### config.mk
export PLATFORM = ihp-sg13g2
export DESIGN_NAME = pipeline_dest_tracker_flat
export DESIGN_NICKNAME = d
export VERILOG_FILES = /design/src/rtl/pipeline_dest_tracker_if.sv /design/src/rtl/pipeline_dest_tracker.sv /design/src/flat_wrapper.sv
export SDC_FILE = /design/constraint.sdc
export NUM_CORES = 1
export LEC_CHECK = 0
export BUFFER_PORTS_ARGS = -buffer_cell sg13g2_buf_2
export CORE_MARGIN = 30
export CORE_UTILIZATION = 54
export CTS_CLUSTER_DIAMETER = 60
export DETAILED_ROUTE_END_ITERATION = 16
export PLACE_DENSITY = 0.9
export SLEW_MARGIN = 10
export SYNTH_ARGS = -nofsm -noshare
export SYNTH_HDL_FRONTEND = slang
export SYNTH_SLANG_ARGS = --single-unit
### constraint.sdc
create_clock -name clk -period 1.4 [get_ports clk]
set_clock_uncertainty 0.2 [all_clocks]
set_input_delay 0.14 -clock clk [delete_from_list [all_inputs] [get_ports clk]]
set_output_delay 0.14 -clock clk [all_outputs]
set_load 0.03 [all_outputs]
### src/rtl/pipeline_dest_tracker_if.sv
// Hazard-check interface between the decode stage, the hazard detector and
// the destination tracker. The tracker sits on the slave side. The driver of
// the ID-stage fields and the control strobes sits on the master side.
interface pipeline_dest_tracker_if #(
    parameter int unsigned REG_BITS = 5,
    parameter int unsigned CNT_BITS = 16
);
    // ID-stage instruction fields
    logic                id_valid;
    logic [REG_BITS-1:0] id_dest;
    logic                id_wb_en;
    logic                id_mem_r;

    // Pipeline control
    logic                hazard_detected;
    logic                flush;
    logic                freeze;
    logic                id_stall;

    // Stage destination information
    logic [REG_BITS-1:0] exe_dest;
    logic [REG_BITS-1:0] mem_dest;
    logic [REG_BITS-1:0] wb_dest;
    logic                exe_mem_r;
    logic                mem_mem_r;
    logic                exe_wb_en;
    logic                mem_wb_en;
    logic                wb_wb_en;

    // Summary outputs
    logic [31:0]         pending_mask;
    logic [CNT_BITS-1:0] stall_cycles;
    logic [CNT_BITS-1:0] freeze_cycles;

    modport master (
        output id_valid, id_dest, id_wb_en, id_mem_r,
        output hazard_detected, flush, freeze,
        input  id_stall,
        input  exe_dest, mem_dest, wb_dest,
        input  exe_mem_r, mem_mem_r,
        input  exe_wb_en, mem_wb_en, wb_wb_en,
        input  pending_mask, stall_cycles, freeze_cycles
    );

    modport slave (
        input  id_valid, id_dest, id_wb_en, id_mem_r,
        input  hazard_detected, flush, freeze,
        output id_stall,
        output exe_dest, mem_dest, wb_dest,
        output exe_mem_r, mem_mem_r,
        output exe_wb_en, mem_wb_en, wb_wb_en,
        output pending_mask, stall_cycles, freeze_cycles
    );
endinterface

### src/rtl/pipeline_dest_tracker.sv
// Destination-register tracker for the EXE/MEM/WB stages of a 5-stage MIPS
// pipeline. It produces the Exe/Mem destination and load flags for the
// hazard detector and inserts bubbles on its stall request. It holds on
// memory freeze, drops the ID instruction on a branch flush, and reports a
// pending-write mask together with saturating stall and freeze counters.
module pipeline_dest_tracker #(
    parameter int unsigned REG_BITS = 5,
    parameter int unsigned CNT_BITS = 16
) (
    input  logic                   clk,
    input  logic                   rst_n,
    pipeline_dest_tracker_if.slave bus
);

    typedef struct packed {
        logic                valid;
        logic [REG_BITS-1:0] dest;
        logic                wb_en;
        logic                mem_r;
    } entry_t;

    entry_t exe_q;
    entry_t mem_q;
    entry_t wb_q;
    entry_t id_entry;

    logic                stall_req;
    logic                capture;
    logic [CNT_BITS-1:0] stall_cnt;
    logic [CNT_BITS-1:0] freeze_cnt;

    // One-hot write mask of a stage entry; register 0 never shows as pending.
    function automatic logic [31:0] write_bit(input entry_t e);
        logic [31:0] m;
        m = '0;
        if (e.valid && e.wb_en && (e.dest != '0)) begin
            m[e.dest] = 1'b1;
        end
        return m;
    endfunction

    // Stall/capture decisions. A flushed instruction neither stalls nor
    // enters EXE, so flush masks the hazard request.
    always_comb begin
        stall_req    = bus.hazard_detected & bus.id_valid & ~bus.flush;
        capture      = bus.id_valid & ~bus.flush & ~bus.hazard_detected;
        bus.id_stall = bus.freeze | stall_req;
    end

    // Normalise the ID fields: writes and loads to r0 are stored as no-ops.
    always_comb begin
        id_entry       = '0;
        id_entry.valid = 1'b1;
        id_entry.dest  = bus.id_dest;
        id_entry.wb_en = bus.id_wb_en & (bus.id_dest != '0);
        id_entry.mem_r = bus.id_mem_r & (bus.id_dest != '0);
    end

    // Stage advance. Freeze holds every entry, and a non-captured slot
    // becomes a bubble.
    always_ff @(posedge clk or negedge rst_n) begin
        if (!rst_n) begin
            exe_q <= '0;
            mem_q <= '0;
            wb_q  <= '0;
        end else if (!bus.freeze) begin
            wb_q  <= mem_q;
            mem_q <= exe_q;
            exe_q <= capture ? id_entry : '0;
        end
    end

    // Saturating statistics. Freeze takes priority, so a hazard seen during
    // a freeze is not counted as a bubble.
    always_ff @(posedge clk or negedge rst_n) begin
        if (!rst_n) begin
            stall_cnt  <= '0;
            freeze_cnt <= '0;
        end else if (bus.freeze) begin
            if (freeze_cnt != '1) begin
                freeze_cnt <= freeze_cnt + 1'b1;
            end
        end else if (stall_req) begin
            if (stall_cnt != '1) begin
                stall_cnt <= stall_cnt + 1'b1;
            end
        end
    end

    // Stage outputs. Fields of a non-valid entry are forced to zero.
    always_comb begin
        bus.exe_dest      = exe_q.valid ? exe_q.dest : '0;
        bus.mem_dest      = mem_q.valid ? mem_q.dest : '0;
        bus.wb_dest       = wb_q.valid  ? wb_q.dest  : '0;
        bus.exe_mem_r     = exe_q.valid & exe_q.mem_r;
        bus.mem_mem_r     = mem_q.valid & mem_q.mem_r;
        bus.exe_wb_en     = exe_q.valid & exe_q.wb_en;
        bus.mem_wb_en     = mem_q.valid & mem_q.wb_en;
        bus.wb_wb_en      = wb_q.valid  & wb_q.wb_en;
        bus.pending_mask  = write_bit(exe_q) | write_bit(mem_q) | write_bit(wb_q);
        bus.stall_cycles  = stall_cnt;
        bus.freeze_cycles = freeze_cnt;
    end

endmodule

### src/flat_wrapper.sv
// flat-port wrapper written by rule: the top's interface ports become plain ports
module pipeline_dest_tracker_flat 
#(
    parameter int unsigned REG_BITS = 5,
    parameter int unsigned CNT_BITS = 16
)
  (clk, rst_n, bus_id_valid, bus_id_dest, bus_id_wb_en, bus_id_mem_r, bus_hazard_detected, bus_flush, bus_freeze, bus_id_stall, bus_exe_dest, bus_mem_dest, bus_wb_dest, bus_exe_mem_r, bus_mem_mem_r, bus_exe_wb_en, bus_mem_wb_en, bus_wb_wb_en, bus_pending_mask, bus_stall_cycles, bus_freeze_cycles);
  pipeline_dest_tracker_if #(.REG_BITS(REG_BITS), .CNT_BITS(CNT_BITS)) bus_i ();
  input  logic clk;
  input  logic rst_n;
  input wire logic [$bits(bus_i.id_valid)-1:0] bus_id_valid;
  input wire logic [$bits(bus_i.id_dest)-1:0] bus_id_dest;
  input wire logic [$bits(bus_i.id_wb_en)-1:0] bus_id_wb_en;
  input wire logic [$bits(bus_i.id_mem_r)-1:0] bus_id_mem_r;
  input wire logic [$bits(bus_i.hazard_detected)-1:0] bus_hazard_detected;
  input wire logic [$bits(bus_i.flush)-1:0] bus_flush;
  input wire logic [$bits(bus_i.freeze)-1:0] bus_freeze;
  output wire logic [$bits(bus_i.id_stall)-1:0] bus_id_stall;
  output wire logic [$bits(bus_i.exe_dest)-1:0] bus_exe_dest;
  output wire logic [$bits(bus_i.mem_dest)-1:0] bus_mem_dest;
  output wire logic [$bits(bus_i.wb_dest)-1:0] bus_wb_dest;
  output wire logic [$bits(bus_i.exe_mem_r)-1:0] bus_exe_mem_r;
  output wire logic [$bits(bus_i.mem_mem_r)-1:0] bus_mem_mem_r;
  output wire logic [$bits(bus_i.exe_wb_en)-1:0] bus_exe_wb_en;
  output wire logic [$bits(bus_i.mem_wb_en)-1:0] bus_mem_wb_en;
  output wire logic [$bits(bus_i.wb_wb_en)-1:0] bus_wb_wb_en;
  output wire logic [$bits(bus_i.pending_mask)-1:0] bus_pending_mask;
  output wire logic [$bits(bus_i.stall_cycles)-1:0] bus_stall_cycles;
  output wire logic [$bits(bus_i.freeze_cycles)-1:0] bus_freeze_cycles;
  assign bus_i.id_valid = bus_id_valid;
  assign bus_i.id_dest = bus_id_dest;
  assign bus_i.id_wb_en = bus_id_wb_en;
  assign bus_i.id_mem_r = bus_id_mem_r;
  assign bus_i.hazard_detected = bus_hazard_detected;
  assign bus_i.flush = bus_flush;
  assign bus_i.freeze = bus_freeze;
  assign bus_id_stall = bus_i.id_stall;
  assign bus_exe_dest = bus_i.exe_dest;
  assign bus_mem_dest = bus_i.mem_dest;
  assign bus_wb_dest = bus_i.wb_dest;
  assign bus_exe_mem_r = bus_i.exe_mem_r;
  assign bus_mem_mem_r = bus_i.mem_mem_r;
  assign bus_exe_wb_en = bus_i.exe_wb_en;
  assign bus_mem_wb_en = bus_i.mem_wb_en;
  assign bus_wb_wb_en = bus_i.wb_wb_en;
  assign bus_pending_mask = bus_i.pending_mask;
  assign bus_stall_cycles = bus_i.stall_cycles;
  assign bus_freeze_cycles = bus_i.freeze_cycles;
  pipeline_dest_tracker #(.REG_BITS(REG_BITS), .CNT_BITS(CNT_BITS)) u_core (.clk(clk), .rst_n(rst_n), .bus(bus_i));
endmodule
==> results of run 1 <==
flip-flops by register name, summed over array words and instances (netlist names):
name / cells
u_core.exe_q: 8
u_core.mem_q: 8
u_core.wb_q: 7
u_core.bus.stall_cycles: 16
u_core.bus.freeze_cycles: 16
cells by family (layout without fill, tap and decap cells):
kind of cell / Yosys count / in the layout / synth area share, %
muxes: 22 / 22 / 6.67
AOI/OAI and AO/OA: 57 / 57 / 9.95
other: 1 / 1 / 0.121
xor gates and xnor gates: 11 / 11 / 2.67
and+or+nand+nor: 216 / 216 / 31.8
DFF: 55 / 55 / 45.0
buffers and inverters: 32 / 190 / 3.76
metrics by stage:
stage                     instances  utilization (%)  cell area, um^2
after CTS                       536             70.6             7540
final                           552             76.8             8200
after global routing            552             76.8             8200
after floorplan                 394                -             5990
after global placement          506             65.2             6970
after detailed placement        506             65.2             6970
worst min-delay path: stages:
cell     delay, ps
buf_2          100
nor2_1          90
nand3_1         60
xnor2_1         50
where the power goes:
| group | internal (mW) | switching, mW | total, mW |
|---|---|---|---|
| Clock | 0.240 | 0.331 | 0.571 |
| Sequential | 2.35 | 0.121 | 2.47 |
| Combinational | 0.218 | 0.365 | 0.584 |
final cells by class:
type	count	area, um^2
Clock inverter	1	5.44
Clock buffer	9	131
Multi-Input combinational cell	306	3300
Sequential cell	55	2730
Timing Repair Buffer	165	1940
Tie cell	1	7.26
Fill cell	407	2480
Inverter	15	81.6
cells in the final DEF (no fill, tap or decap), drive strengths merged, types with 4 or more instances in the layout:
| cell type | instances |
|---|---|
| xnor2 | 8 |
| nand3b | 4 |
| a22oi | 36 |
| dlygate4sd3 | 8 |
| inv | 16 |
| nor3 | 11 |
| a21o | 4 |
| dfrbpq | 55 |
| a21oi | 11 |
| nand2b | 14 |
| and3 | 7 |
| o21ai | 6 |
| and2 | 32 |
| nand2 | 68 |
| nand4 | 9 |
| nand3 | 18 |
| nor2b | 10 |
| nor2 | 32 |
| mux2 | 22 |
| buf | 166 |
final timing paths:
check,start,endpoint,cells after the start,slack (ps)
min in group asynchronous,rst_n,u_core.mem_q[7],2,290
worst max-delay path,u_core.mem_q[4],bus_pending_mask[11],6,-120
max in group asynchronous,rst_n,u_core.bus.stall_cycles[12],4,290
worst min register to register,u_core.bus.stall_cycles[10],u_core.bus.stall_cycles[10],1,90
worst max register to register,u_core.bus.stall_cycles[0],u_core.bus.stall_cycles[7],6,60
worst min-delay path,bus_freeze,u_core.bus.stall_cycles[2],4,30
repair_timing:
| item | in CTS | in global routing |
|---|---|---|
| endpoints found under the hold margin | 8 | 0 |
| pin swaps | 11 | 49 |
| gates resized for setup | 45 | 96 |
| setup buffers | 12 | 16 |
| hold buffers | 8 | 0 |
| setup endpoints to repair | 31 | 38 |
metal layers:
| metal | GRT usage, % | routed length (um) | share of wire, % | vias to the layer above |
|---|---|---|---|---|
| Metal1 | - | - | - | 1722 |
| Metal2 | 19.9 | 9250 | 53 | 1762 |
| Metal3 | 10.7 | 6760 | 39 | 276 |
| Metal4 | 0.236 | 1400 | 8.0 | 12 |
| Metal5 | 0 | 73 | 0.42 | - |
==> flow_summary.yaml, run 1 <==
status:
  status: "finished, violations left"
  violations: "setup timing"
cts:
  cts_sinks: 55
  cts_tree: "built"
  ctsHtreeMaxLevel: 3
  clk-insertion-delay-late_ps: 240
  numCtsBuffers: 9
  clockBufferDepth: 2
  clockRootBuffer: "buf_4"
  clk_pin_slew_worst_paths_ps: 50
timing:
  period_share_pct: 108
  final-setup-viol-count: 31
  hold_viol_final: 0
  rsz0062_at_grt: "true"
  fin_setup_tns_ps: -2000
  max-slew-margin-rel_pct: 89.9
  hold_ws_ps: 30.2
  tightestPinTransition_ps: 252
  min_period_ps: 1520
  max_freq_ghz: 0.659
  drv_fanout: 0
  maxSlewViolCount: 0
  setup_slack_ps: -117
floorplanning:
  ioPinCount: 98
  core_area_mm2: 0.0107
  initial_core_util_pct: 56.1
  num_rows: 27
  die_h_um: 165
  die_area_mm2: 0.0273
  die_x_um: 165
  n_tap_cell: 0
setup_path:
  cp.required_ps: 1060
  criticalPathCategory: "register to primary output"
  cp_max_fo: 5
  cp-start-kind: "register"
  path_delay_family: "simple AND/OR/NAND/NOR gates"
  path_cells: "nand3b_1, buf_4, nor2_1, a22oi_1, o21ai_1, buf_2"
  crit_arrival_ps: 1180
  worstSetupEndpointType: "primary output"
  path_buf_inv: 2
  critPathSlowestCell: "dfrbpq_2"
  cpPeakStageDelay_ps: 210
synth:
  postSynthCellCount: 394
  synth_fp_nets: 407
  synth_ff_type: "dfrbpq_1"
  synth_area_mm2: 0.00599
  yosysTopAreaCellShare_pct: 45.0
  synth_largest_area_cell: "dfrbpq_1"
  synth_common_cells: "68 x nand2_1, 55 x dfrbpq_1, 36 x a22oi_1"
  synth_cell_types: 30
  synth-seq-cells: 55
  yosysMostFrequentCell: "nand2_1"
  syn_area_per_cell_um2: 15.2
  ys_seq_area_share_pct: 45.0
  ys_warn_count: 1
  yosys-top-cells-area: "dfrbpq_1 45%, nand2_1 8.2%, mux2_1 6.7%, a22oi_1 6.5%, and2_1 4.8%"
pwr:
  p_per_area_mw_per_mm2: 442
  power_mw: 3.62
  irDropWorstVdd_uv: 6960
  leakagePower_nw: 234
route:
  drc_errors: 0
  wire_per_inst_um: 31.7
  viasPerCell: 6.83
  routed-via-count: 3772
  wirelength_um: 17500
  dr.pass1.iters: 5
  ant_nets: 0
  drtIter0Drc: 447
flow_run:
  max_cap_violations: 0
grt:
  antenna_found_initial: 0
  grt_util_all_layers_pct: 7.43
  first_global_vias: 3264
  grt_max_degree: 9
  grt_overflow_total: 0
  grt_pass1_wl_um: 22600
place:
  portBuffers: 96
  hpwl_um: 12100
  place.gp.congestion: 0.543
  place_ws_ps: 62.7
cells_and_area:
  drive_above_1_share_pct: 36.8
  fin_nets: 566
  antennaDiodeCount: 0
  syn_to_final_growth_pct: 36.9
min_path:
  min_path_type: "primary input to register"
Power figures use the tool's default switching activity.
==> inputs of run 2 (changes only) <==
--- a/config.mk
+++ b/config.mk
@@ -10,7 +10,7 @@
 export CORE_UTILIZATION = 54
 export CTS_CLUSTER_DIAMETER = 60
 export DETAILED_ROUTE_END_ITERATION = 16
-export PLACE_DENSITY = 0.9
+export PLACE_DENSITY = 0.86
 export SLEW_MARGIN = 10
 export SYNTH_ARGS = -nofsm -noshare
 export SYNTH_HDL_FRONTEND = slang
==> run 2 against run 1 <==
Against the previous run: the flow still finishes with violations (setup timing); core utilization rose by 0.83 points; sequential share of layout area fell by 0.42 points; fmax fell by 1.1%; clock-buffer cell count did not move; worst setup slack got worse by 17 ps; cell area rose by 1.1%; power fell by 0.58%; sequential power barely moved; die area did not move; register-to-register slack barely moved; sequential cell count did not move; critical endpoint is now bus_pending_mask[5]; largest cell class unchanged.
==> flow_summary.yaml, run 2 (synthesis results as in run 1) <==
grt:
  grt_util_all_layers_pct: 7.77
  grt_max_degree: 9
  antenna_found_initial: 0
  grt_overflow_total: 0
  grt_pass1_wl_um: 23700
  first_global_vias: 3410
place:
  dp_cells: 519
  portBuffers: 96
  hpwl_um: 12100
  post_dp_cell_area_mm2: 0.00705
  place.gp.congestion: 0.565
timing:
  period_share_pct: 110
  max-slew-margin-rel_pct: 90.1
  maxSlewViolCount: 0
  hold_ws_ps: 24.9
  max_freq_ghz: 0.652
  tightestPinTransition_ps: 249
  drv_fanout: 0
  final-setup-viol-count: 30
  fin_setup_tns_ps: -2090
  min_period_ps: 1530
  rsz0062_at_grt: "true"
  hold_viol_final: 0
  setup_slack_ps: -134
setup_path:
  startpoint: "u_core.mem_q[4]"
  cp-start-kind: "register"
  criticalPathCategory: "register to primary output"
  cp.required_ps: 1060
  path_cells: "nand3_1, buf_4, buf_8, nor3_2, a22oi_1, nand2_2, buf_8"
  worstSetupEndpointType: "primary output"
  crit_top_cell: "buf_8"
  path_buf_inv: 3
  critPathSlowestCell: "dfrbpq_2"
  crit_arrival_ps: 1190
  timing.rr.start: "u_core.bus.stall_cycles[1]"
  ff2ff_setup_slack_ps: 50
  cp_max_fo: 5
  cpPeakStageDelay_ps: 210
  path_delay_family: "simple AND/OR/NAND/NOR gates"
cts:
  numCtsBuffers: 9
  clk_pin_slew_worst_paths_ps: 50
  clockBufferDepth: 2
  clk-insertion-delay-late_ps: 230
  cts_tree: "built"
  ctsHtreeMaxLevel: 3
  clockRootBuffer: "buf_4"
  cts_sinks: 55
route:
  ant_nets: 0
  routed-via-count: 3631
  drc_errors: 0
  dr.pass1.iters: 4
  viasPerCell: 6.38
  wirelength_um: 16800
  wire_per_inst_um: 29.5
  drtIter0Drc: 471
cells_and_area:
  multi_input_area_mm2: 0.00330
  syn_to_final_growth_pct: 38.4
  final_common_cell: "buf_2"
  final_cells: 569
  fillers: 418
  final_area_mm2: 0.00829
  register_area_mm2: 0.00272
  antennaDiodeCount: 0
  drive_above_1_share_pct: 35.0
  utilization_pct: 77.6
  fin_nets: 583
  final_cell_mix: "79 x buf_2, 61 x buf_1, 40 x dfrbpq_1"
floorplanning:
  core_area_mm2: 0.0107
  num_rows: 27
  die_h_um: 165
  ioPinCount: 98
  die_area_mm2: 0.0273
  initial_core_util_pct: 56.1
  die_x_um: 165
  n_tap_cell: 0
status:
  status: "finished, violations left"
  violations: "setup timing"
pwr:
  leakagePower_nw: 226
  p_per_area_mw_per_mm2: 435
  irDropWorstVdd_uv: 7420
flow_run:
  max_cap_violations: 0
min_path:
  min_path_type: "primary input to async pin"
[run 2: cell types whose count changed in the layout (fill, tap and decap cells not counted), sizes merged]
cell,before,now
buf,166,184
dlygate4sd3,8,7
[run 2: report_power, final]
part	internal, mW	switching, mW
Sequential	2.35	0.120
Clock	0.239	0.308
Combinational	0.222	0.361
[run 2: area by class of cell]
| type | count | area share (%) |
|---|---|---|
| Inverter | 15 | 0.985 |
| Clock inverter | 1 | 0.0657 |
| Timing Repair Buffer | 182 | 24.7 |
| Sequential cell | 55 | 32.8 |
| Clock buffer | 9 | 1.58 |
| Multi-Input combinational cell | 306 | 39.8 |
| Tie cell | 1 | 0.0876 |
[run 2: metal layers]
layer | vias up | global-route usage, % | wire [um]
Metal1 | 1757 | - | -
Metal3 | 178 | 11.4 | 6920
Metal5 | - | 0 | 3
Metal4 | 2 | 0.0337 | 940
Metal2 | 1694 | 20.7 | 8900
[run 2: repair_timing]
| item | in CTS | in global routing |
|---|---|---|
| pin swaps | 32 | 33 |
| setup buffers | 19 | 15 |
| endpoints found under the hold margin | 7 | 0 |
| cloned | 0 | 0 |
| endpoints found under the setup margin | 31 | 43 |
| resized for setup | 78 | 56 |
| hold buffers | 7 | 0 |
[run 2: worst paths after layout]
path / endpoint / cells after the start
min: u_core.bus.freeze_cycles[10] / 2
max in group asynchronous: u_core.bus.stall_cycles[1] / 3
max: bus_pending_mask[5] / 7
min in group clk: u_core.bus.stall_cycles[0] / 4
min reg2reg: u_core.bus.stall_cycles[3] / 1
max reg2reg: u_core.bus.stall_cycles[14] / 5
[run 2: worst register-to-register path: cells and delay by family (launching register included)]
kind                   cells  stage delay [ps]
buffers and inverters      1              130
AND/OR/NAND/NOR            3              520
multiplexers               1              160
flip-flops                 1              240
[run 2: metrics by stage]
step / setup slack [ps] / power, mW
after floorplan: 51.8 / 2.77
after detailed placement: 31.2 / 3.03
after CTS: -87.5 / 3.59
after global routing: -205 / 3.73
after global placement: 55.0 / 3.01
final: -134 / 3.60
==> inputs of run 3 (changes only) <==
--- a/config.mk
+++ b/config.mk
@@ -5,7 +5,7 @@
 export SDC_FILE = /design/constraint.sdc
 export NUM_CORES = 1
 export LEC_CHECK = 0
-export BUFFER_PORTS_ARGS = -buffer_cell sg13g2_buf_2
+export BUFFER_PORTS_ARGS = -buffer_cell sg13g2_buf_4
 export CORE_MARGIN = 30
 export CORE_UTILIZATION = 54
 export CTS_CLUSTER_DIAMETER = 60
==> run 3 against run 2 <==
Against the previous run: the flow still finishes with violations (setup timing); sequential power hardly changed; clock-buffer cell count unchanged; fmax grew 3.4%; global-route usage is 0.088 points higher; power is 2.1% higher; non-clock buffer count decreased by 11; core utilization grew 2.5 points.
==> flow_summary.yaml, run 3 (synthesis results as in run 1) <==
status:
  status: "finished, violations left"
  violations: "setup timing"
floorplanning:
  core_area_mm2: 0.0107
  ioPinCount: 98
  num_rows: 27
  die_x_um: 165
  n_tap_cell: 0
  die_h_um: 165
  die_area_mm2: 0.0273
  initial_core_util_pct: 56.1
timing:
  min_period_ps: 1480
  hold_viol_final: 0
  max-slew-margin-rel_pct: 87.5
  final-setup-viol-count: 23
  period_share_pct: 106
  tightestPinTransition_ps: 314
  setup_slack_ps: -83.3
  maxSlewViolCount: 0
  max_freq_ghz: 0.674
  hold_ws_ps: 11.0
  drv_fanout: 0
  rsz0062_at_grt: "true"
cells_and_area:
  antennaDiodeCount: 0
  utilization_pct: 80.1
  fin_nets: 572
  final_cell_mix: "86 x buf_4, 49 x buf_1, 42 x nand2_1"
  final_cells: 558
  syn_to_final_growth_pct: 42.8
  final_common_cell: "buf_4"
  drive_above_1_share_pct: 35.3
  fillers: 408
  final_area_mm2: 0.00855
setup_path:
  worstSetupEndpointType: "primary output"
  criticalPathCategory: "register to primary output"
  cpPeakStageDelay_ps: 290
  crit_arrival_ps: 1140
  critPathSlowestCell: "dfrbpq_1"
  cp.required_ps: 1060
  cp-start-kind: "register"
  cp_max_fo: 7
  path_cells: "nand2b_1, nor2_1, a22oi_1, o21ai_1, buf_4"
cts:
  clk-insertion-delay-late_ps: 230
  numCtsBuffers: 9
  clockRootBuffer: "buf_4"
  clk_pin_slew_worst_paths_ps: 50
  cts_tree: "built"
  cts_sinks: 55
  ctsHtreeMaxLevel: 3
  clockBufferDepth: 2
route:
  drc_errors: 0
  routed-via-count: 3633
  viasPerCell: 6.51
  ant_nets: 0
  dr.pass1.iters: 4
  wirelength_um: 16700
  wire_per_inst_um: 30.0
  drtIter0Drc: 348
place:
  hpwl_um: 12400
  post_dp_cell_area_mm2: 0.00754
  dp_cells: 514
  portBuffers: 96
  place.gp.congestion: 0.560
pwr:
  p_per_area_mw_per_mm2: 430
  power_mw: 3.68
  irDropWorstVdd_uv: 6730
  leakagePower_nw: 217
grt:
  grt_overflow_total: 0
  first_global_vias: 3436
  antenna_found_initial: 0
  grt_pass1_wl_um: 24100
  grt_max_degree: 9
  grt_util_all_layers_pct: 7.86
flow_run:
  max_cap_violations: 0
min_path:
  min_path_type: "primary input to register"
## run 3: critical path, delay by kind of cell, from the launching register on
| family | cells | cell delay [ps] |
|---|---|---|
| AND/OR/NAND/NOR | 2 | 300 |
| flip-flops | 1 | 290 |
| AO/OA/AOI/OAI | 2 | 180 |
| buffers and inverters | 1 | 140 |
## run 3: stage by stage
stage               setup slack (ps)  setup TNS, ps
floorplan                       51.8              0
global route                    -163          -2790
CTS                            -65.8           -724
finish                         -83.3           -673
detailed placement              64.2              0
global placement                72.2              0
## run 3: final timing paths
kind                                             start                           end  slack [ps]  cells after the start
max                                    u_core.mem_q[5]           bus_pending_mask[8]         -80                      5
min                                         bus_freeze   u_core.bus.stall_cycles[15]          10                      4
max reg2reg                 u_core.bus.stall_cycles[0]   u_core.bus.stall_cycles[12]          20                      5
min reg2reg                u_core.bus.stall_cycles[10]   u_core.bus.stall_cycles[10]         100                      1
max in group asynchronous                        rst_n    u_core.bus.stall_cycles[1]         270                      4
min in group asynchronous                        rst_n  u_core.bus.freeze_cycles[10]         280                      2
## run 3: area by class of cell
| type | instances | area, um^2 | share of cell area (%) |
|---|---|---|---|
| clock buffers | 9 | 131 | 1.53 |
| repair buffers | 171 | 2320 | 27.1 |
| tie cells | 1 | 7.26 | 0.0849 |
| multi-input cells | 306 | 3290 | 38.4 |
| clock inverters | 1 | 5.44 | 0.0636 |
| flip-flops and latches | 55 | 2730 | 31.9 |
| inverters | 15 | 81.6 | 0.955 |
## run 3: repair_timing
item	CTS	global route
hold buffers	8	0
pin swaps	20	27
gates cloned	0	0
resized for setup	62	43
endpoints found under the setup margin	31	39
setup buffers	10	16
endpoints found under the hold margin	11	0
## run 3: metal layers
layer	routed length [um]	track usage, %	vias to the layer above
Metal1	-	-	1732
Metal2	8700	19.9	1717
Metal3	7160	12.1	182
Metal4	863	0.353	2
Metal5	0	0	-
## run 3: report_power, final
group          internal, mW  switching [mW]
combinational         0.290           0.366
sequential             2.35           0.120
clock                 0.239           0.313
